This run uses the ASAP7 PDK with modified .lib files. The gates' delay, capacitance and power values were changed, so the results differ from those of the original ASAP7. The other PDK files (.lef, .gds, wire RC) are unchanged.

## config.mk

```make
export PLATFORM = asap7
export DESIGN_NAME = shift_mux_flat
export DESIGN_NICKNAME = d
export VERILOG_FILES = /design/src/rtl/shift_mux_if.sv /design/src/rtl/shift_mux.sv /design/src/flat_wrapper.sv
export SDC_FILE = /design/constraint.sdc
export NUM_CORES = 1
export LEC_CHECK = 0
export BUFFER_PORTS_ARGS = -buffer_cell BUFx2_ASAP7_75t_R
export CAP_MARGIN = 20
export CORE_MARGIN = 1
export CORE_UTILIZATION = 25
export CORNER = TC
export DETAILED_ROUTE_END_ITERATION = 7
export MAX_ROUTING_LAYER = M5
export SYNTH_ARGS = -nofsm -noshare
export SYNTH_HDL_FRONTEND = slang
export SYNTH_SLANG_ARGS = --single-unit
export TC_NLDM_LIB_FILES = /design/modified/asap7sc7p5t_AO_RVT_TT_nldm_211120.lib /design/modified/asap7sc7p5t_INVBUF_RVT_TT_nldm_220122.lib /design/modified/asap7sc7p5t_OA_RVT_TT_nldm_211120.lib /design/modified/asap7sc7p5t_SIMPLE_RVT_TT_nldm_211120.lib /design/modified/asap7sc7p5t_SEQ_RVT_TT_nldm_220123.lib
```

## constraint.sdc

```tcl
# times in ps, capacitances in fF
create_clock -name clk -period 230 [get_ports clk]
set_input_delay 23 -clock clk [delete_from_list [all_inputs] [get_ports clk]]
set_output_delay 23 -clock clk [all_outputs]
set_load 2 [all_outputs]
```

## src/rtl/shift_mux_if.sv

```systemverilog
// shift_mux_if: operand/result bundle for the registered barrel shifter.
// master drives the operand side and reads results; slave is the shifter.
// With SHIFT_ROTATE_EN defined the bundle also carries the rotate request.
interface shift_mux_if #(
    parameter int DATA_W = 32,
    parameter int SA_W   = 5
);
    logic              in_valid;
    logic [DATA_W-1:0] d;
    logic [SA_W-1:0]   sa;
    logic              right;
    logic              arith;
`ifdef SHIFT_ROTATE_EN
    logic              rotate;
`endif
    logic [DATA_W-1:0] sh;
    logic              carry;
    logic              out_valid;

`ifdef SHIFT_ROTATE_EN
    modport master (
        output in_valid, d, sa, right, arith, rotate,
        input  sh, carry, out_valid
    );

    modport slave (
        input  in_valid, d, sa, right, arith, rotate,
        output sh, carry, out_valid
    );
`else
    modport master (
        output in_valid, d, sa, right, arith,
        input  sh, carry, out_valid
    );

    modport slave (
        input  in_valid, d, sa, right, arith,
        output sh, carry, out_valid
    );
`endif
endinterface

```

## src/rtl/shift_mux.sv

```systemverilog
// shift_mux: registered barrel shifter for the ALU datapath.
// Logical left, logical right and arithmetic right, plus the last bit shifted
// out as carry. One output register; result appears the edge in_valid is sampled.
// Optional feature: define SHIFT_ROTATE_EN to add rotate left/right.
//
// Left shifts reuse the right-shift network: the operand is bit-reversed,
// shifted right with zero fill, and reversed back. The carry index then becomes
// sa-1 of the (possibly reversed) operand for both directions.
// DATA_W must be a power of two >= 8 and SA_W must equal $clog2(DATA_W).
module shift_mux #(
    parameter int DATA_W = 32,
    parameter int SA_W   = 5
) (
    input  logic       clk,
    input  logic       rst_n,
    shift_mux_if.slave bus
);

    logic [DATA_W-1:0] w_rev_d;
    logic [DATA_W-1:0] w_op;
    logic [DATA_W-1:0] w_cur;
    logic [DATA_W-1:0] w_res;
    logic [SA_W-1:0]   w_carry_idx;
    logic              w_carry;
    logic              w_fill;
    logic              w_rot;

    logic [DATA_W-1:0] r_sh;
    logic              r_carry;
    logic              r_out_valid;

    function automatic logic [DATA_W-1:0] f_reverse(input logic [DATA_W-1:0] v);
        logic [DATA_W-1:0] r;
        r = '0;
        for (int i = 0; i < DATA_W; i++) begin
            r[i] = v[DATA_W-1-i];
        end
        return r;
    endfunction

`ifdef SHIFT_ROTATE_EN
    assign w_rot = bus.rotate;
`else
    assign w_rot = 1'b0;
`endif

    // Operand orientation: right shifts use d as-is, left shifts use d reversed.
    always_comb begin
        w_rev_d = f_reverse(bus.d);
        w_op    = bus.right ? bus.d : w_rev_d;
    end

    // Sign fill only for arithmetic right shifts; rotates never fill.
    assign w_fill = bus.right & bus.arith & ~w_rot & bus.d[DATA_W-1];

    // Log-depth right-shift network: stage s moves by 2**s when sa[s] is set.
    always_comb begin
        w_cur = w_op;
        for (int s = 0; s < SA_W; s++) begin
            if (bus.sa[s]) begin
`ifdef SHIFT_ROTATE_EN
                if (w_rot) begin
                    w_cur = (w_cur >> (1 << s)) | (w_cur << (DATA_W - (1 << s)));
                end else begin
                    w_cur = (w_cur >> (1 << s)) |
                            (w_fill ? ~({DATA_W{1'b1}} >> (1 << s)) : {DATA_W{1'b0}});
                end
`else
                w_cur = (w_cur >> (1 << s)) |
                        (w_fill ? ~({DATA_W{1'b1}} >> (1 << s)) : {DATA_W{1'b0}});
`endif
            end
        end
    end

    // Undo the reversal for left operations.
    always_comb begin
        w_res = bus.right ? w_cur : f_reverse(w_cur);
    end

    // Carry is bit sa-1 of the oriented operand; sa=0 shifts nothing out.
    always_comb begin
        w_carry_idx = bus.sa - SA_W'(1);
        w_carry     = (bus.sa != '0) ? w_op[w_carry_idx] : 1'b0;
    end

    // Output register: captures only on in_valid, out_valid follows in_valid.
    always_ff @(posedge clk or negedge rst_n) begin
        if (!rst_n) begin
            r_sh        <= '0;
            r_carry     <= 1'b0;
            r_out_valid <= 1'b0;
        end else begin
            r_out_valid <= bus.in_valid;
            if (bus.in_valid) begin
                r_sh    <= w_res;
                r_carry <= w_carry;
            end
        end
    end

    assign bus.sh        = r_sh;
    assign bus.carry     = r_carry;
    assign bus.out_valid = r_out_valid;

endmodule

```

## src/flat_wrapper.sv

```systemverilog
// flat-port wrapper written by rule: the top's interface ports become plain ports
module shift_mux_flat 
#(
    parameter int DATA_W = 32,
    parameter int SA_W   = 5
)
  (clk, rst_n, bus_in_valid, bus_d, bus_sa, bus_right, bus_arith, bus_sh, bus_carry, bus_out_valid);
  shift_mux_if #(.DATA_W(DATA_W), .SA_W(SA_W)) bus_i ();
  input  logic clk;
  input  logic rst_n;
  input wire logic [$bits(bus_i.in_valid)-1:0] bus_in_valid;
  input wire logic [$bits(bus_i.d)-1:0] bus_d;
  input wire logic [$bits(bus_i.sa)-1:0] bus_sa;
  input wire logic [$bits(bus_i.right)-1:0] bus_right;
  input wire logic [$bits(bus_i.arith)-1:0] bus_arith;
  output wire logic [$bits(bus_i.sh)-1:0] bus_sh;
  output wire logic [$bits(bus_i.carry)-1:0] bus_carry;
  output wire logic [$bits(bus_i.out_valid)-1:0] bus_out_valid;
  assign bus_i.in_valid = bus_in_valid;
  assign bus_i.d = bus_d;
  assign bus_i.sa = bus_sa;
  assign bus_i.right = bus_right;
  assign bus_i.arith = bus_arith;
  assign bus_sh = bus_i.sh;
  assign bus_carry = bus_i.carry;
  assign bus_out_valid = bus_i.out_valid;
  shift_mux #(.DATA_W(DATA_W), .SA_W(SA_W)) u_core (.clk(clk), .rst_n(rst_n), .bus(bus_i));
endmodule
```

## asap7_excerpts/config.mk

```make
# From asap7/config.mk (excerpt)
# The design's config.mk overrides what is set with ?=.
export DONT_USE_CELLS          = *x1p*_ASAP7* *xp*_ASAP7*
export DONT_USE_CELLS          += SDF* ICG*
export MIN_ROUTING_LAYER       ?= M2
export MIN_CLK_ROUTING_LAYER   ?= M4
export MAX_ROUTING_LAYER       ?= M7
```

## asap7_excerpts/tech.lef

```lef
# From asap7/lef/asap7_tech_1x_201209.lef (excerpt)
LAYER M1
  TYPE ROUTING ;
  DIRECTION VERTICAL ;
  PITCH 0.036 ;
  WIDTH 0.018 ;
END M1
LAYER M2
  TYPE ROUTING ;
  DIRECTION HORIZONTAL ;
  WIDTH 0.018 ;
  PITCH 0.045 0.036 ;
END M2
LAYER M3
  TYPE ROUTING ;
  DIRECTION VERTICAL ;
  PITCH 0.036 ;
  WIDTH 0.018 ;
END M3
LAYER M4
  TYPE ROUTING ;
  DIRECTION HORIZONTAL ;
  PITCH 0.048 ;
  WIDTH 0.024 ;
END M4
LAYER M5
  TYPE ROUTING ;
  DIRECTION VERTICAL ;
  PITCH 0.048 ;
  WIDTH 0.024 ;
END M5
LAYER M6
  TYPE ROUTING ;
  DIRECTION HORIZONTAL ;
  PITCH 0.064 ;
  WIDTH 0.032 ;
END M6
LAYER M7
  TYPE ROUTING ;
  DIRECTION VERTICAL ;
  PITCH 0.064 ;
  WIDTH 0.032 ;
  TYPE ROUTING ;
  DIRECTION VERTICAL ;
END M7
# From asap7/lef/asap7sc7p5t_28_R_1x_220121a.lef (excerpt)
SITE asap7sc7p5t
  CLASS CORE ;
  SIZE 0.054 BY 0.270 ;
END asap7sc7p5t
```

## asap7_excerpts/setRC.tcl

```tcl
# From asap7/setRC.tcl (excerpt)
# Resistance in kohm and capacitance in fF, per um of wire. Final timing uses extracted values instead.
set_layer_rc -layer M2 -resistance 4.62311E-02 -capacitance 1.84542E-01
set_layer_rc -layer M3 -resistance 3.63251E-02 -capacitance 1.53955E-01
set_layer_rc -layer M4 -resistance 2.03083E-02 -capacitance 1.89434E-01
set_layer_rc -layer M5 -resistance 1.93005E-02 -capacitance 1.71593E-01
set_layer_rc -layer M6 -resistance 1.18619E-02 -capacitance 1.76146E-01
set_layer_rc -layer M7 -resistance 1.25311E-02 -capacitance 1.47030E-01
set_wire_rc -signal -resistance 3.23151E-02 -capacitance 1.73323E-01
set_wire_rc -clock -resistance 5.13971E-02 -capacitance 1.44549E-01
```

## asap7_excerpts/modified/cells.lib

```liberty
/* Modified .lib (not the original ASAP7 values) */
/* An excerpt, not the whole library; the values are the modified ones that the flow read. It holds,
   for a selection of cell families, the type with the most total area after synthesis of run 1.
   Some cells of the worst setup path after synthesis of run 1 are included. Some of that path's
   arcs have their delay table, with only the index points near the path's slews and loads. Where
   several tables fit an arc's edges, the slowest sets its delay; tables that set no delay on this
   path are left out. The other tables are samples, cut to their first index points. All files have
   the units and conditions of the first. Other cells, attributes and tables are omitted. */
/* /design/modified/asap7sc7p5t_AO_RVT_TT_nldm_211120.lib (modified) */
library (asap7sc7p5t_AO_RVT_TT_nldm_211120) {
  delay_model : table_lookup;
  capacitive_load_unit (1,ff);
  leakage_power_unit : "1pW";
  time_unit : "1ps";
  voltage_unit : "1V";
  nom_voltage : 0.7;
  lu_table_template (delay_template_7x7_x1) {
    variable_1 : input_net_transition;
    variable_2 : total_output_net_capacitance;
  }
  power_lut_template (power_template_7x7_x1) {
    variable_1 : input_transition_time;
    variable_2 : total_output_net_capacitance;
  }
  cell (AO21x1_ASAP7_75t_R) {
    area : 0.08748;
    leakage_power () {
      value : 76.4398;
    }
    pin (Y) {
      direction : output;
      function : "(A1 * A2) + (B)";
      internal_power () {
        related_pin : "B";
        when : "(!A1 * !A2)";
        rise_power (power_template_7x7_x1) {
          index_1 ("5, 10");
          index_2 ("0.72, 1.44, 2.88");
          values ( \
            "0.143522, 0.149279, 0.153992", \
            "0.137615, 0.143047, 0.147933" \
          );
        }
      }
    }
    pin (A1) {
      direction : input;
      capacitance : 0.44482;
      rise_capacitance : 0.44482;
      fall_capacitance : 0.437983;
    }
    pin (A2) {
      direction : input;
      capacitance : 0.456016;
      rise_capacitance : 0.456016;
      fall_capacitance : 0.455688;
    }
    pin (B) {
      direction : input;
      capacitance : 0.45659;
      rise_capacitance : 0.451608;
      fall_capacitance : 0.45659;
    }
  }
  cell (AO32x1_ASAP7_75t_R) {
    area : 0.11664;
    pin (Y) {
      direction : output;
      function : "(A1 * A2 * A3) + (B1 * B2)";
      timing () {
        related_pin : "A3";
        timing_sense : positive_unate;
        timing_type : combinational;
        when : "(A1 * A2 * B1 * !B2)";
        cell_rise (delay_template_7x7_x1) {
          index_1 ("20, 40");
          index_2 ("0.72, 1.44, 2.88");
          values ( \
            "19.3487, 22.1654, 27.0391", \
            "21.5991, 24.4457, 29.3716" \
          );
        }
      }
    }
    pin (A1) {
      direction : input;
      capacitance : 0.401919;
      rise_capacitance : 0.398809;
      fall_capacitance : 0.401919;
    }
    pin (A2) {
      direction : input;
      capacitance : 0.333498;
      rise_capacitance : 0.333498;
      fall_capacitance : 0.330546;
    }
    pin (A3) {
      direction : input;
      capacitance : 0.372262;
      rise_capacitance : 0.372262;
      fall_capacitance : 0.368841;
    }
    pin (B1) {
      direction : input;
      capacitance : 0.354441;
      rise_capacitance : 0.354441;
      fall_capacitance : 0.35443;
    }
    pin (B2) {
      direction : input;
      capacitance : 0.320906;
      rise_capacitance : 0.320906;
      fall_capacitance : 0.316379;
    }
  }
}
/* /design/modified/asap7sc7p5t_INVBUF_RVT_TT_nldm_220122.lib (modified) */
library (asap7sc7p5t_INVBUF_RVT_TT_nldm_211120) {
  lu_table_template (delay_template_7x7_x1) {
    variable_1 : input_net_transition;
    variable_2 : total_output_net_capacitance;
  }
  cell (BUFx2_ASAP7_75t_R) {
    area : 0.0729;
    leakage_power () {
      value : 126.876;
    }
    pin (Y) {
      direction : output;
      function : "A";
    }
    pin (A) {
      direction : input;
      capacitance : 0.502222;
      rise_capacitance : 0.502222;
      fall_capacitance : 0.502176;
    }
  }
  cell (BUFx6f_ASAP7_75t_R) {
    area : 0.1458;
    pin (Y) {
      direction : output;
      function : "A";
      timing () {
        related_pin : "A";
        timing_sense : positive_unate;
        timing_type : combinational;
        cell_fall (delay_template_7x7_x1) {
          index_1 ("5, 10");
          index_2 ("2.88, 5.76");
          values ( \
            "15.8558, 18.1043", \
            "17.6858, 19.9362" \
          );
        }
      }
    }
    pin (A) {
      direction : input;
      capacitance : 1.1307;
      rise_capacitance : 1.12959;
      fall_capacitance : 1.1307;
    }
  }
  cell (INVx1_ASAP7_75t_R) {
    area : 0.04374;
    leakage_power () {
      value : 36.3227;
    }
    pin (Y) {
      direction : output;
      function : "!A";
      timing () {
        related_pin : "A";
        timing_sense : negative_unate;
        timing_type : combinational;
        cell_rise (delay_template_7x7_x1) {
          index_1 ("5, 10, 20");
          index_2 ("0.72, 1.44, 2.88");
          values ( \
            "6.42365, 9.15236, 14.4852", \
            "8.0904, 10.8028, 16.101", \
            "10.7817, 14.1998, 19.6831" \
          );
        }
      }
    }
    pin (A) {
      direction : input;
      capacitance : 0.471145;
      rise_capacitance : 0.471145;
      fall_capacitance : 0.470932;
    }
  }
}
/* /design/modified/asap7sc7p5t_OA_RVT_TT_nldm_211120.lib (modified) */
library (asap7sc7p5t_OA_RVT_TT_nldm_211120) {
  lu_table_template (delay_template_7x7_x1) {
    variable_1 : input_net_transition;
    variable_2 : total_output_net_capacitance;
  }
  power_lut_template (power_template_7x7_x1) {
    variable_1 : input_transition_time;
    variable_2 : total_output_net_capacitance;
  }
  cell (OA211x2_ASAP7_75t_R) {
    area : 0.11664;
    leakage_power () {
      value : 148.939;
    }
    pin (Y) {
      direction : output;
      function : "(A1 * B * C) + (A2 * B * C)";
      timing () {
        related_pin : "C";
        timing_sense : positive_unate;
        timing_type : combinational;
        when : "(A1 * A2 * B)";
        cell_fall (delay_template_7x7_x1) {
          index_1 ("5, 10");
          index_2 ("2.88, 5.76");
          values ( \
            "38.5971, 44.6648", \
            "40.1628, 46.2165" \
          );
        }
      }
      internal_power () {
        related_pin : "C";
        when : "(!A1 * A2 * B)";
        rise_power (power_template_7x7_x1) {
          index_1 ("5, 10");
          index_2 ("1.44, 2.88, 5.76");
          values ( \
            "0.262729, 0.271359, 0.282385", \
            "0.259978, 0.268802, 0.280585" \
          );
        }
      }
    }
    pin (A1) {
      direction : input;
      capacitance : 0.522258;
      rise_capacitance : 0.516942;
      fall_capacitance : 0.522258;
    }
    pin (A2) {
      direction : input;
      capacitance : 0.553092;
      rise_capacitance : 0.552817;
      fall_capacitance : 0.553092;
    }
    pin (B) {
      direction : input;
      capacitance : 0.421379;
      rise_capacitance : 0.421379;
      fall_capacitance : 0.414677;
    }
    pin (C) {
      direction : input;
      capacitance : 0.432766;
      rise_capacitance : 0.432766;
      fall_capacitance : 0.423566;
    }
  }
}
/* /design/modified/asap7sc7p5t_SIMPLE_RVT_TT_nldm_211120.lib (modified) */
library (asap7sc7p5t_SIMPLE_RVT_TT_nldm_211120) {
  lu_table_template (delay_template_7x7_x1) {
    variable_1 : input_net_transition;
    variable_2 : total_output_net_capacitance;
  }
  cell (AND2x2_ASAP7_75t_R) {
    area : 0.08748;
    leakage_power () {
      value : 167.76;
    }
    pin (Y) {
      direction : output;
      function : "(A * B)";
      timing () {
        related_pin : "A";
        timing_sense : positive_unate;
        timing_type : combinational;
        cell_rise (delay_template_7x7_x1) {
          index_1 ("5, 10");
          index_2 ("1.44, 2.88");
          values ( \
            "13.3427, 15.8031", \
            "14.1744, 16.6274" \
          );
        }
      }
    }
    pin (A) {
      direction : input;
      capacitance : 0.425327;
      rise_capacitance : 0.425327;
      fall_capacitance : 0.413691;
    }
    pin (B) {
      direction : input;
      capacitance : 0.463163;
      rise_capacitance : 0.462902;
      fall_capacitance : 0.463163;
    }
  }
  cell (NAND2x1_ASAP7_75t_R) {
    area : 0.08748;
    leakage_power () {
      value : 86.6737;
    }
    pin (Y) {
      direction : output;
      function : "(!A) + (!B)";
    }
    pin (A) {
      direction : input;
      capacitance : 1.11891;
      rise_capacitance : 1.11891;
      fall_capacitance : 1.07799;
    }
    pin (B) {
      direction : input;
      capacitance : 1.11907;
      rise_capacitance : 1.11739;
      fall_capacitance : 1.11907;
    }
  }
  cell (NAND3x1_ASAP7_75t_R) {
    area : 0.16038;
    pin (Y) {
      direction : output;
      function : "(!A) + (!B) + (!C)";
      timing () {
        related_pin : "C";
        timing_sense : negative_unate;
        timing_type : combinational;
        cell_rise (delay_template_7x7_x1) {
          index_1 ("10, 20, 40");
          index_2 ("0.72, 1.44");
          values ( \
            "19.1827, 22.8977", \
            "23.6173, 27.167", \
            "31.9482, 36.1298" \
          );
        }
      }
    }
    pin (A) {
      direction : input;
      capacitance : 1.46175;
      rise_capacitance : 1.46051;
      fall_capacitance : 1.46175;
    }
    pin (B) {
      direction : input;
      capacitance : 1.42417;
      rise_capacitance : 1.42417;
      fall_capacitance : 1.3641;
    }
    pin (C) {
      direction : input;
      capacitance : 1.36504;
      rise_capacitance : 1.36504;
      fall_capacitance : 1.2993;
    }
  }
  cell (NOR2x1_ASAP7_75t_R) {
    area : 0.08748;
    leakage_power () {
      value : 77.9597;
    }
    pin (Y) {
      direction : output;
      function : "(!A * !B)";
      timing () {
        related_pin : "A";
        timing_sense : negative_unate;
        timing_type : combinational;
        cell_rise (delay_template_7x7_x1) {
          index_1 ("5, 10");
          index_2 ("0.72, 1.44, 2.88");
          values ( \
            "9.11622, 11.872, 17.301", \
            "10.5931, 13.3707, 18.8279" \
          );
        }
      }
    }
    pin (A) {
      direction : input;
      capacitance : 1.13154;
      rise_capacitance : 1.08903;
      fall_capacitance : 1.13154;
    }
    pin (B) {
      direction : input;
      capacitance : 1.14941;
      rise_capacitance : 1.14941;
      fall_capacitance : 1.14662;
    }
  }
  cell (OR3x1_ASAP7_75t_R) {
    area : 0.08748;
    leakage_power () {
      value : 81.0049;
    }
    pin (Y) {
      direction : output;
      function : "(A) + (B) + (C)";
      timing () {
        related_pin : "B";
        timing_sense : positive_unate;
        timing_type : combinational;
        cell_fall (delay_template_7x7_x1) {
          index_1 ("10, 20");
          index_2 ("0.72, 1.44");
          values ( \
            "20.8565, 23.474", \
            "22.6053, 25.2238" \
          );
        }
      }
    }
    pin (A) {
      direction : input;
      capacitance : 0.573764;
      rise_capacitance : 0.573764;
      fall_capacitance : 0.57173;
    }
    pin (B) {
      direction : input;
      capacitance : 0.53647;
      rise_capacitance : 0.525491;
      fall_capacitance : 0.53647;
    }
    pin (C) {
      direction : input;
      capacitance : 0.536748;
      rise_capacitance : 0.524744;
      fall_capacitance : 0.536748;
    }
  }
  cell (TIEHIx1_ASAP7_75t_R) {
    area : 0.04374;
    leakage_power () {
      value : 0.754076;
    }
    pin (H) {
      direction : output;
      function : "1";
    }
  }
  cell (XNOR2x2_ASAP7_75t_R) {
    area : 0.16038;
    leakage_power () {
      value : 222.345;
    }
    pin (Y) {
      direction : output;
      function : "(A * B) + (!A * !B)";
      timing () {
        related_pin : "A";
        timing_sense : positive_unate;
        timing_type : combinational;
        when : "B";
        cell_rise (delay_template_7x7_x1) {
          index_1 ("5, 10");
          index_2 ("1.44, 2.88");
          values ( \
            "15.194, 17.7582", \
            "15.9951, 18.559" \
          );
        }
      }
    }
    pin (A) {
      direction : input;
      capacitance : 0.924022;
      rise_capacitance : 0.919973;
      fall_capacitance : 0.924022;
    }
    pin (B) {
      direction : input;
      capacitance : 0.893331;
      rise_capacitance : 0.893331;
      fall_capacitance : 0.793982;
    }
  }
}
/* /design/modified/asap7sc7p5t_SEQ_RVT_TT_nldm_220123.lib (modified) */
library (asap7sc7p5t_SEQ_RVT_TT_nldm_220123) {
  lu_table_template (delay_template_7x7) {
    variable_1 : input_net_transition;
    variable_2 : total_output_net_capacitance;
  }
  power_lut_template (passive_power_template_7x1) {
    variable_1 : input_transition_time;
  }
  cell (DFFASRHQNx1_ASAP7_75t_R) {
    area : 0.37908;
    leakage_power () {
      value : 181.79;
    }
    pin (QN) {
      direction : output;
      function : "IQN";
      timing () {
        related_pin : "CLK";
        timing_sense : non_unate;
        timing_type : rising_edge;
        cell_rise (delay_template_7x7) {
          index_1 ("5, 10, 20");
          index_2 ("0.72, 1.44, 2.88");
          values ( \
            "36.9259, 40.6603, 46.8012", \
            "38.1677, 41.9008, 48.0459", \
            "40.5836, 44.3292, 50.4676" \
          );
        }
      }
    }
    pin (CLK) {
      direction : input;
      capacitance : 0.425867;
      rise_capacitance : 0.425867;
      fall_capacitance : 0.424208;
      internal_power () {
        when : "(!D * !RESETN * !SETN * !QN)";
        rise_power (passive_power_template_7x1) {
          index_1 ("5, 10, 20");
          values ( \
            "0.360469, 0.356546, 0.349958" \
          );
        }
      }
    }
    pin (D) {
      direction : input;
      capacitance : 0.516745;
      rise_capacitance : 0.516745;
      fall_capacitance : 0.514055;
    }
    pin (RESETN) {
      direction : input;
      capacitance : 0.680607;
      rise_capacitance : 0.680607;
      fall_capacitance : 0.678338;
    }
    pin (SETN) {
      direction : input;
      capacitance : 0.993094;
      rise_capacitance : 0.991061;
      fall_capacitance : 0.993094;
    }
    ff (IQN,IQNN) {
      clear : "!SETN";
      clocked_on : "CLK";
      next_state : "!D";
      preset : "!RESETN";
    }
  }
}
```

# results with the modified .lib
# The excerpt's cells in the synthesized netlist of run 1
# cell n total_area_um2
set synth_cells_by_type {}
lappend synth_cells_by_type {DFFASRHQNx1 34 12.889}
lappend synth_cells_by_type {OA211x2 110 12.830}
lappend synth_cells_by_type {AO21x1 62 5.424}
lappend synth_cells_by_type {NAND2x1 57 4.986}
lappend synth_cells_by_type {BUFx2 60 4.374}
lappend synth_cells_by_type {OR3x1 44 3.849}
lappend synth_cells_by_type {AND2x2 42 3.674}
lappend synth_cells_by_type {INVx1 75 3.280}
lappend synth_cells_by_type {NOR2x1 22 1.925}
lappend synth_cells_by_type {AO32x1 9 1.050}
lappend synth_cells_by_type {XNOR2x2 5 0.802}
lappend synth_cells_by_type {NAND3x1 3 0.481}
lappend synth_cells_by_type {BUFx6f 2 0.292}
lappend synth_cells_by_type {TIEHIx1 1 0.044}
lappend synth_cells_by_type {{other types (30)} 253 33.403}
lappend synth_cells_by_type {{all cells} 779 89.302}

# Cell delays on the worst setup path before layout of run 1
# No wires, ideal clock.
dict set report synth_launch {
  path_kind {input-to-reg}
  input_arrival_ps 23.0
}
# cell pins edge_in_out input_slew_ps load_fF cell_delay_ps out_arrival_ps
set synth_path_arcs {}
lappend synth_path_arcs {BUFx6f {A -> Y} {fall -> fall} 0.0 4.87 15.6 38.6}
lappend synth_path_arcs {BUFx12f {A -> Y} {fall -> fall} 10.2 16.73 22.4 60.9}
lappend synth_path_arcs {BUFx12f {A -> Y} {fall -> fall} 15.5 6.31 20.3 81.2}
lappend synth_path_arcs {OA211x2 {A1 -> Y} {fall -> fall} 9.0 1.10 29.8 111.0}
lappend synth_path_arcs {OR3x1 {B -> Y} {fall -> fall} 13.6 1.27 23.5 134.5}
lappend synth_path_arcs {AO31x2 {A3 -> Y} {fall -> fall} 11.7 0.42 15.0 149.5}
lappend synth_path_arcs {OA211x2 {C -> Y} {fall -> fall} 4.5 3.85 40.5 190.0}
lappend synth_path_arcs {NAND3x1 {C -> Y} {fall -> rise} 22.2 0.37 22.8 212.8}
lappend synth_path_arcs {AO32x1 {A3 -> Y} {rise -> rise} 22.1 0.59 19.1 231.9}
lappend synth_path_arcs {BUFx3 {A -> Y} {rise -> rise} 9.8 0.52 15.5 247.3}
dict set report synth_path_end {
  t_arrival_ps 247.3
  required_ps 216.8
  setup_slack_ps -30.6
}

# results with the modified .lib
==> run_results.csv, run 1 <==
group,metric,value,unit
sta,setup-tns-final,0,ps
sta,final_hold_viol_count,4,
synth,synth_xor_area_frac,0.0126,
sta,holdWs,-4.57,ps
synth,synth_top_cell_by_area,"DFFASRHQNx1",
sta,fmax,4350,MHz
placed_design,dpl.hpwl,2380,um
run,maxCapViolations,0,
detailed_routing,wl_per_cell,2.57,um
power,pwr-share-seq,0.244,
finish,area_growth,23.2,%
floorplanning,io_pins,76,
critical_path,crit_type,"primary input to flip-flop",
global_routing,grt_max_degree,35,
floorplanning,initial_utilization,0.254,
power,sw_frac_of_total,0.324,
sta,slew_viol_final,0,
synth,synth_area_leaders,"DFFASRHQNx1, OA211x2, AO21x1",
synth,synth_top_cell_area_share,0.144,
floorplanning,num_rows,69,
power,pwr-share-comb,0.627,
floorplanning,die_area,437,um^2
sta,skew,0,ps
finish,design_area,110,um^2
sta,rsz0062_at_grt,"false",
cts,clk_path_buf_depth,2,
synth,synth_compound_area_frac,0.492,
placed_design,dpl-instance-area,109,um^2
worst_hold_path,min_path_type,"primary input to asynchronous set/reset pin",
synth,synth.cell_area,89.3,um^2
sta,tightest_slew,149,ps
synth,synth-main-ff-cell,"DFFASRHQNx1",
critical_path,cp.arrival,278,ps
global_routing,grt_overflow,0,
power,p_leak,72.0,nW
cts,cts_root_buffer,"BUFx4",
synth,synth.distinct_cells,44,
detailed_routing,wl_m2,1190,um
critical_path,reg2reg_from,"u_core.bus.sh[23]",
synth,ys.warnings.count,1,
detailed_routing,dr.pass1.iters,4,
detailed_routing,routed_wl,2840,um
floorplanning,die_w,20.9,um
power,p_int,0.700,mW
cts,cts.sinks,34,
sta,setup_viol,0,
synth,synth_seq_cells,34,
synth,yosys.area_share.adder,0,
global_routing,grtUsageTotal,0.0990,
placed_design,dp_worst_setup_slack,-50.9,ps
sta,setup_slack,0.333,ps
critical_path,crit_path_max_fanout,33,
synth,yosysMostFrequentCell,"OA211x2",
synth,synth-simple-area-share,0.238,
finish,antenna_cells,0,
power,switching_power,0.336,mW
power,power,1.04,mW
cts,numCtsBuffers,5,
detailed_routing,drt-initial-drc-count,286,
placed_design,place_congestion,0.700,
cts,postCtsSetupRepairBufs,0,
cts,cts_tree,"done",
sta,period_needed,230,ps
floorplanning,die_h,20.9,um
finish,drive_gt1_frac,0.507,
synth,synth_cells,779,
synth,ys_seq_area_frac,0.144,
critical_path,r2r-end,"u_core.bus.sh[23]",
detailed_routing,viasPerCell,7.79,
power,vdd_ir_drop_max,2.43,mV
outcome,violations,"hold timing",
global_routing,grt_pass1_vias,7311,
power,p_clk_frac,0.129,
detailed_routing,vias,8609,
sta,fin_crit_sh,0.999,
detailed_routing,drc,0,
placed_design,port_buffers,75,
critical_path,crit_path_end_kind,"flip-flop",
cts,htree_levels,2,
detailed_routing,route.m3.wl,1310,um
critical_path,critPathRequiredTime,278,ps
finish,finalNetCount,1008,
synth,async_reset_ff_frac,1.00,
synth,synthTopCellsByCount,"OA211x2, INVx1, AO21x1",
power,power_density,9420,nW/um^2
cts,cts.clk_slew.worst_paths,19,ps
detailed_routing,dr_wl_m4,302,um
synth,synth_comb_area_leader,"compound AO/OA/AOI/OAI gates",
critical_path,rr_worst_depth,3,
cts,clock_latency,54,ps
outcome,status,"finished with violations",
global_routing,grt_pass1_wl,4210,um
critical_path,r2r_slack,99,ps
floorplanning,core_area,351,um^2
sta,maxSlewHeadroom,0.536,
critical_path,crit_path_start_kind,"primary input",
synth,avgSynthCellArea,0.115,um^2
detailed_routing,antenna_left,0,
[critical path, stage by stage]
cell and delay, ps:
BUFx3 22, BUFx6f 30, OR2x2 24, OA211x2 36
OA33x2 36, OA31x2 32, NOR2x1 12, AOI221x1 16
OA211x2 35
[area by class of cell]
class | count | area (um^2)
fillers | 1687 | 241
tie cells | 34 | 1.49
clock inverters | 2 | 0.117
well taps | 138 | 4.02
flip-flops and latches | 34 | 12.9
clock buffers | 6 | 0.685
inverters | 76 | 3.35
repair buffers | 228 | 21.1
multi-input cells | 587 | 66.4
[placed cells by master, fill, tap and decap left out, types with 4 or more instances in the layout]
cell and count:
BUFx3 114, OA211x2 110, INVx1 75, BUFx2 75
AO21x1 62, NAND2x1 56, OR3x1 44, AND2x2 42
BUFx6f 39, OA21x2 35, DFFASRHQNx1 34, TIEHIx1 34
AND3x1 26, NOR2x1 22, AOI21x1 22, OR2x2 20
AOI211x1 19, AOI221x1 14, OAI21x1 13, AO22x1 13
AO211x2 10, AO221x1 10, AO32x1 9, AOI22x1 7
OA31x2 7, NAND2x2 6, OR4x1 6, OA22x2 5
XNOR2x2 5, BUFx4 5, NOR3x1 4
[cell families (layout without fill, tap and decap cells)]
family	after synthesis	count (layout)
AO/OA/AOI/OAI	348	348
XOR/XNOR	7	7
flip-flops	34	34
buffers and inverters	157	312
AND/OR/NAND/NOR	232	232
other	1	34
[worst max path at each step]
stage | start | endpoint | slack (ps)
after CTS | bus_sa[0] | u_core.bus.sh[8] | 7
after global placement | bus_sa[0] | u_core.bus.sh[20] | -48
after global routing | bus_sa[0] | u_core.bus.sh[20] | 2
final | bus_sa[0] | u_core.bus.sh[8] | 0.3
after floorplan | bus_sa[0] | u_core.bus.sh[5] | -25
after detailed placement | bus_sa[0] | u_core.bus.sh[11] | -51
[state kept, by name, indices dropped and copies added, names as in the netlist]
name,count
u_core.bus.carry,1
u_core.bus.sh,32
u_core.bus.out_valid,1
[layer usage]
layer,global-route usage,share of wire
M3,0.145,0.46
M4,0.0136,0.11
M2,0.200,0.42
M7,-,0
M5,0.0103,0.015
M6,-,0
[power by group through the flow]
stage | sequential (mW) | clock, mW | combinational [mW]
2_1_floorplan | 0.256 | 0 | 0.461
3_3_place_gp | 0.258 | 0 | 0.644
3_5_place_dp | 0.259 | 0 | 0.646
4_1_cts | 0.253 | 0.135 | 0.647
5_1_grt | 0.255 | 0.142 | 0.672
6_report | 0.253 | 0.134 | 0.650
[repair_timing]
item | 4_1_cts | 5_1_grt
gates resized for setup | 0 | 0
endpoints found under the hold margin | 1 | 0
hold buffers | 1 | 0
endpoints found under the setup margin | 0 | 0
[per-stage QoR]
stage               std cells   util
detailed placement       1096  0.311
global route             1105  0.313
CTS                      1105  0.313
floorplan                 812      -
finish                   1105  0.313
global placement         1096  0.311
Power figures use the tool's default switching activity.
==> run 2: changes to the inputs <==
- PLACE_DENSITY: unset -> 0.54
- SETUP_SLACK_MARGIN: unset -> 5.0
# results with the modified .lib
==> run 2 against run 1 <==
The run still ends with hold timing unresolved; setup slack improved by 5.3 ps; sequential share of layout area hardly changed; clock skew stayed put; design area barely moved; combinational power about the same; register-to-register slack about the same; sequential power about the same; clock power barely moved; routed wire length grew 0.84%; count of clock-buffer cells in the layout unchanged; first-iteration DRC count is 7.3% lower; critical path type unchanged.
==> run_results.csv, run 2 (synthesized netlist as in run 1, its figures left out) <==
group,metric,value,unit
outcome,status,"finished with violations",
outcome,violations,"hold timing",
floorplanning,die_w,20.9,um
sta,holdWs,-1.14,ps
global_routing,grtUsageTotal,0.0997,
worst_hold_path,min_path_type,"primary input to asynchronous set/reset pin",
detailed_routing,antenna_left,0,
sta,final_hold_viol_count,1,
floorplanning,core_area,351,um^2
detailed_routing,dr.pass1.iters,5,
finish,drive_gt1_frac,0.505,
sta,slew_viol_final,0,
cts,clock_latency,54,ps
sta,setup_slack,5.62,ps
critical_path,cp.arrival,266,ps
sta,maxSlewHeadroom,0.567,
critical_path,setup.worst_path.start,"bus_sa[0]",
cts,cts_root_buffer,"BUFx4",
global_routing,grt_overflow,0,
finish,multi_input_area,66.4,um^2
placed_design,port_buffers,75,
critical_path,cpMostUsedCell,"OA211x2",
floorplanning,num_rows,69,
sta,fmax,4460,MHz
power,vdd_ir_drop_max,3.30,mV
detailed_routing,viasPerCell,7.81,
global_routing,grt_pass1_wl,4220,um
critical_path,crit_type,"primary input to flip-flop",
run,maxCapViolations,0,
detailed_routing,drc,0,
finish,utilization,0.313,
sta,setup_viol,0,
cts,postCtsSetupRepairBufs,0,
cts,cts_tree,"done",
floorplanning,initial_utilization,0.254,
critical_path,crit_slowest_cell,"OA211x2",
placed_design,dp_worst_setup_slack,-51.1,ps
sta,rsz0062_at_grt,"false",
finish,layout_commonest_cell,"BUFx3",
detailed_routing,routed_wl,2870,um
cts,htree_levels,2,
cts,numCtsBuffers,5,
finish,fin_cells,1102,
cts,cts.sinks,34,
floorplanning,die_h,20.9,um
placed_design,place_congestion,0.700,
detailed_routing,wl_per_cell,2.60,um
finish,fillCellCount,1730,
detailed_routing,dr_wl_m4,289,um
detailed_routing,route.m3.wl,1300,um
placed_design,place_inst,1091,
finish,area_growth,23.1,%
critical_path,crit_path_end_kind,"flip-flop",
detailed_routing,vias,8603,
finish,antenna_cells,0,
finish,mostFrequentLayoutCells,"BUFx3, OA211x2, INVx1, BUFx2, AO21x1",
detailed_routing,drt-initial-drc-count,265,
critical_path,crit_path_start_kind,"primary input",
sta,skew,0,ps
global_routing,grt_max_degree,37,
critical_path,critPathRequiredTime,271,ps
sta,tightest_slew,139,ps
cts,clk_path_buf_depth,2,
sta,fin_crit_sh,0.976,
placed_design,dpl.hpwl,2370,um
critical_path,path_cells,"BUFx4f -> BUFx12f -> NAND2x2 -> OA211x2 -> AO21x1 -> OA21x2 -> OA211x2 -> NAND3x1 -> AO32x1",
power,power_density,9430,nW/um^2
finish,seq_area,12.9,um^2
critical_path,slowest_delay,43,ps
cts,cts.clk_slew.worst_paths,19,ps
detailed_routing,wl_m2,1230,um
critical_path,crit_path_max_fanout,17,
finish,largest_reg_flops,32,
power,power,1.04,mW
sta,period_needed,224,ps
critical_path,reg2reg_from,"u_core.bus.sh[23]",
floorplanning,die_area,437,um^2
power,p_leak,71.7,nW
floorplanning,io_pins,76,
global_routing,grt_pass1_vias,7384,
critical_path,rr_worst_depth,3,
finish,finalNetCount,1005,
run 2: layout make-up:
class | count | share of cell area
Clock buffer | 6 | 0.00623
Timing Repair Buffer | 225 | 0.191
Tie cell | 34 | 0.0135
Sequential cell | 34 | 0.117
Inverter | 76 | 0.0305
Tap cell | 138 | 0.0366
Multi-Input combinational cell | 587 | 0.604
Clock inverter | 2 | 0.00106
run 2: final timing paths:
path | endpoint | slack, ps
hold / removal | u_core.bus.out_valid | -1
setup reg to reg | u_core.bus.sh[23] | 99
max in group asynchronous | u_core.bus.sh[17] | 204
setup / recovery | u_core.bus.sh[5] | 6
hold reg to reg | u_core.bus.carry | 46
min in group clk | u_core.bus.out_valid | 4
run 2: worst max-delay path: cells and delay by family:
family                 cells  cell delay [ps]
AO/OA/AOI/OAI              5              143
buffers and inverters      2               58
AND/OR/NAND/NOR            2               32
run 2: timing repair:
| item | CTS | global route |
|---|---|---|
| hold buffers | 1 | 0 |
| gates resized for setup | 0 | 9 |
| endpoints found under the setup margin | 0 | 16 |
| endpoints found under the hold margin | 1 | 0 |
run 2: layer usage:
metal	up-vias	global-route usage	part of all wire
M5	0	0.0112	0.019
M3	599	0.144	0.45
M7	-	-	0
M4	37	0.0152	0.10
M1	3224	-	-
M6	0	-	0
M2	4743	0.202	0.43
run 2: where the power goes:
group / total (mW) / internal (mW) / switching [mW]
registers: 0.253 / 0.241 / 0.0120
clock network: 0.135 / 0.0805 / 0.0545
logic: 0.648 / 0.378 / 0.271
total: 1.04 / 0.700 / 0.337
run 2: through the flow:
step / instance area, um^2 / TNS, ps
after global routing: 110 / 0
after CTS: 109 / 0
final: 110 / 0
after floorplan: 91.3 / -505
after detailed placement: 108 / -1432
after global placement: 108 / -1385
==> run 3: changes to the inputs <==
- CORE_UTILIZATION: 25 -> 45
- PLACE_DENSITY: 0.54 -> 0.78
# results with the modified .lib
==> run 3 against run 2 <==
Count of clock-buffer cells in the layout grew 2; largest power group unchanged; the run still ends with hold timing unresolved; sequential power about the same; critical path type unchanged; die area is 41% lower.
==> run_results.csv, run 3 (synthesized netlist as in run 1, its figures left out) <==
group,metric,value,unit
outcome,violations,"hold timing",
power,switching_power,0.333,mW
power,power,1.07,mW
global_routing,grt_pass1_vias,7635,
critical_path,crit_type,"primary input to flip-flop",
critical_path,crit_slowest_cell,"OA211x2",
critical_path,slowest_delay,42,ps
critical_path,crit_path_max_fanout,10,
cts,postCtsSetupRepairBufs,0,
critical_path,crit_path_end_kind,"flip-flop",
finish,drive_gt1_frac,0.511,
floorplanning,initial_utilization,0.462,
placed_design,dp_worst_setup_slack,-47.7,ps
sta,setup_viol,0,
finish,area_growth,23.2,%
detailed_routing,wl_per_cell,2.38,um
sta,fmax,4490,MHz
placed_design,port_buffers,75,
detailed_routing,viasPerCell,8.07,
global_routing,grtUsageTotal,0.149,
sta,fin_crit_sh,0.967,
power,p_leak,73.5,nW
power,pwr-share-comb,0.604,
sta,period_needed,222,ps
critical_path,cp_top_family,"compound AO/OA/AOI/OAI gates",
outcome,status,"finished with violations",
global_routing,grtUsagem4,0.0223,
floorplanning,die_w,16.1,um
cts,cts_root_buffer,"BUFx4",
global_routing,grt_pass1_wl,3870,um
floorplanning,core_area,193,um^2
critical_path,path_cells,"BUFx4f -> BUFx12f -> NAND2x2 -> OA211x2 -> OR3x1 -> AO31x2 -> OA211x2 -> NAND3x1 -> AO32x1",
sta,final_hold_viol_count,6,
power,vdd_ir_drop_max,3.88,mV
power,p_int,0.742,mW
cts,cts_tree,"done",
power,pwr-share-seq,0.235,
placed_design,dpl-instance-area,108,um^2
critical_path,cp.arrival,264,ps
finish,layout_commonest_cell,"BUFx3",
power,sw_frac_of_total,0.309,
floorplanning,die_area,259,um^2
global_routing,use_m2,0.275,
cts,cts.sinks,34,
sta,slew_viol_final,0,
sta,setup_slack,7.53,ps
finish,largest_reg_flops,32,
placed_design,dpl.hpwl,2110,um
cts,cts.clk_slew.worst_paths,21,ps
run,maxCapViolations,0,
finish,design_area,110,um^2
sta,maxSlewHeadroom,0.572,
finish,mostFrequentLayoutCells,"BUFx3, OA211x2, INVx1, BUFx2, AO21x1",
detailed_routing,dr.pass1.iters,4,
floorplanning,num_rows,51,
cts,clk_path_buf_depth,2,
cts,numCtsBuffers,5,
finish,antenna_cells,0,
global_routing,gr-usage-m3,0.230,
critical_path,crit_path_start_kind,"primary input",
sta,rsz0062_at_grt,"false",
power,p_clk_frac,0.161,
detailed_routing,drt-initial-drc-count,240,
placed_design,place_congestion,0.728,
sta,holdWs,-0.983,ps
cts,htree_levels,2,
detailed_routing,vias,8679,
sta,skew,0,ps
cts,clock_latency,55,ps
sta,tightest_slew,137,ps
detailed_routing,drc,0,
global_routing,grt_overflow,0,
finish,fillCellCount,1013,
critical_path,cpMostUsedCell,"OA211x2",
floorplanning,io_pins,76,
critical_path,critical_path_buf_inv_count,2,
power,power_density,9770,nW/um^2
detailed_routing,routed_wl,2550,um
floorplanning,die_h,16.1,um
critical_path,critPathRequiredTime,272,ps
detailed_routing,antenna_left,0,
global_routing,busiest_layer,"M2",
sta,setup-tns-final,0,ps
global_routing,grt_max_degree,35,
finish,finalNetCount,1014,
worst_hold_path,min_path_type,"primary input to asynchronous set/reset pin",
==> run 3: changes by cell type in the layout (fill, tap and decap cells not counted) <==
cell     change
BUFx3       +13
BUFx2        -2
BUFx4f       -2
BUFx8        +2
BUFx12f      +1
BUFx6f       -1
INVx1        -1
INVx3        -1
==> run 3: layer usage <==
layer | wire length (um) | up-vias
M6 | 0 | 0
M5 | 76 | 0
M7 | 0 | -
M1 | - | 3242
M4 | 340 | 53
M2 | 907 | 4645
M3 | 1230 | 739
==> run 3: layout make-up <==
type | instances | area, um^2 | share of cell area
Sequential cell | 34 | 12.9 | 0.117
Timing Repair Buffer | 234 | 21.9 | 0.199
Clock buffer | 8 | 1.04 | 0.00941
Tap cell | 102 | 2.97 | 0.0270
Tie cell | 34 | 1.49 | 0.0135
Inverter | 76 | 3.35 | 0.0305
Multi-Input combinational cell | 587 | 66.4 | 0.603
==> run 3: what timing repair did <==
action                                  4_1_cts  5_1_grt
hold buffers                                  0        0
gates resized for setup                       0        9
endpoints found under the setup margin        0        8
==> run 3: worst paths after layout <==
kind	startpoint	end	slack [ps]	cells after the start
max	bus_sa[0]	u_core.bus.sh[5]	8	9
min	rst_n	u_core.bus.carry	-1	1
max reg2reg	u_core.bus.sh[23]	u_core.bus.sh[23]	96	3
min reg2reg	u_core.bus.carry	u_core.bus.carry	45	1
max in group asynchronous	rst_n	u_core.bus.sh[4]	203	1
min in group clk	bus_in_valid	u_core.bus.out_valid	2	2
==> run 3: power by group through the flow <==
stage	clock network [mW]	logic, mW	registers (mW)
detailed placement	0	0.637	0.258
global placement	0	0.632	0.258
finish	0.173	0.649	0.252
CTS	0.173	0.638	0.253
floorplan	0	0.462	0.256
global route	0.179	0.669	0.254
==> run 3: per-stage QoR <==
stage,hold WS [ps],std cells,util
after CTS,0.713,1074,0.565
after global routing,1.54,1075,0.569
after floorplan,7.76,812,-
final,-0.983,1075,0.569
after global placement,44.7,1066,0.560
after detailed placement,45.2,1066,0.560
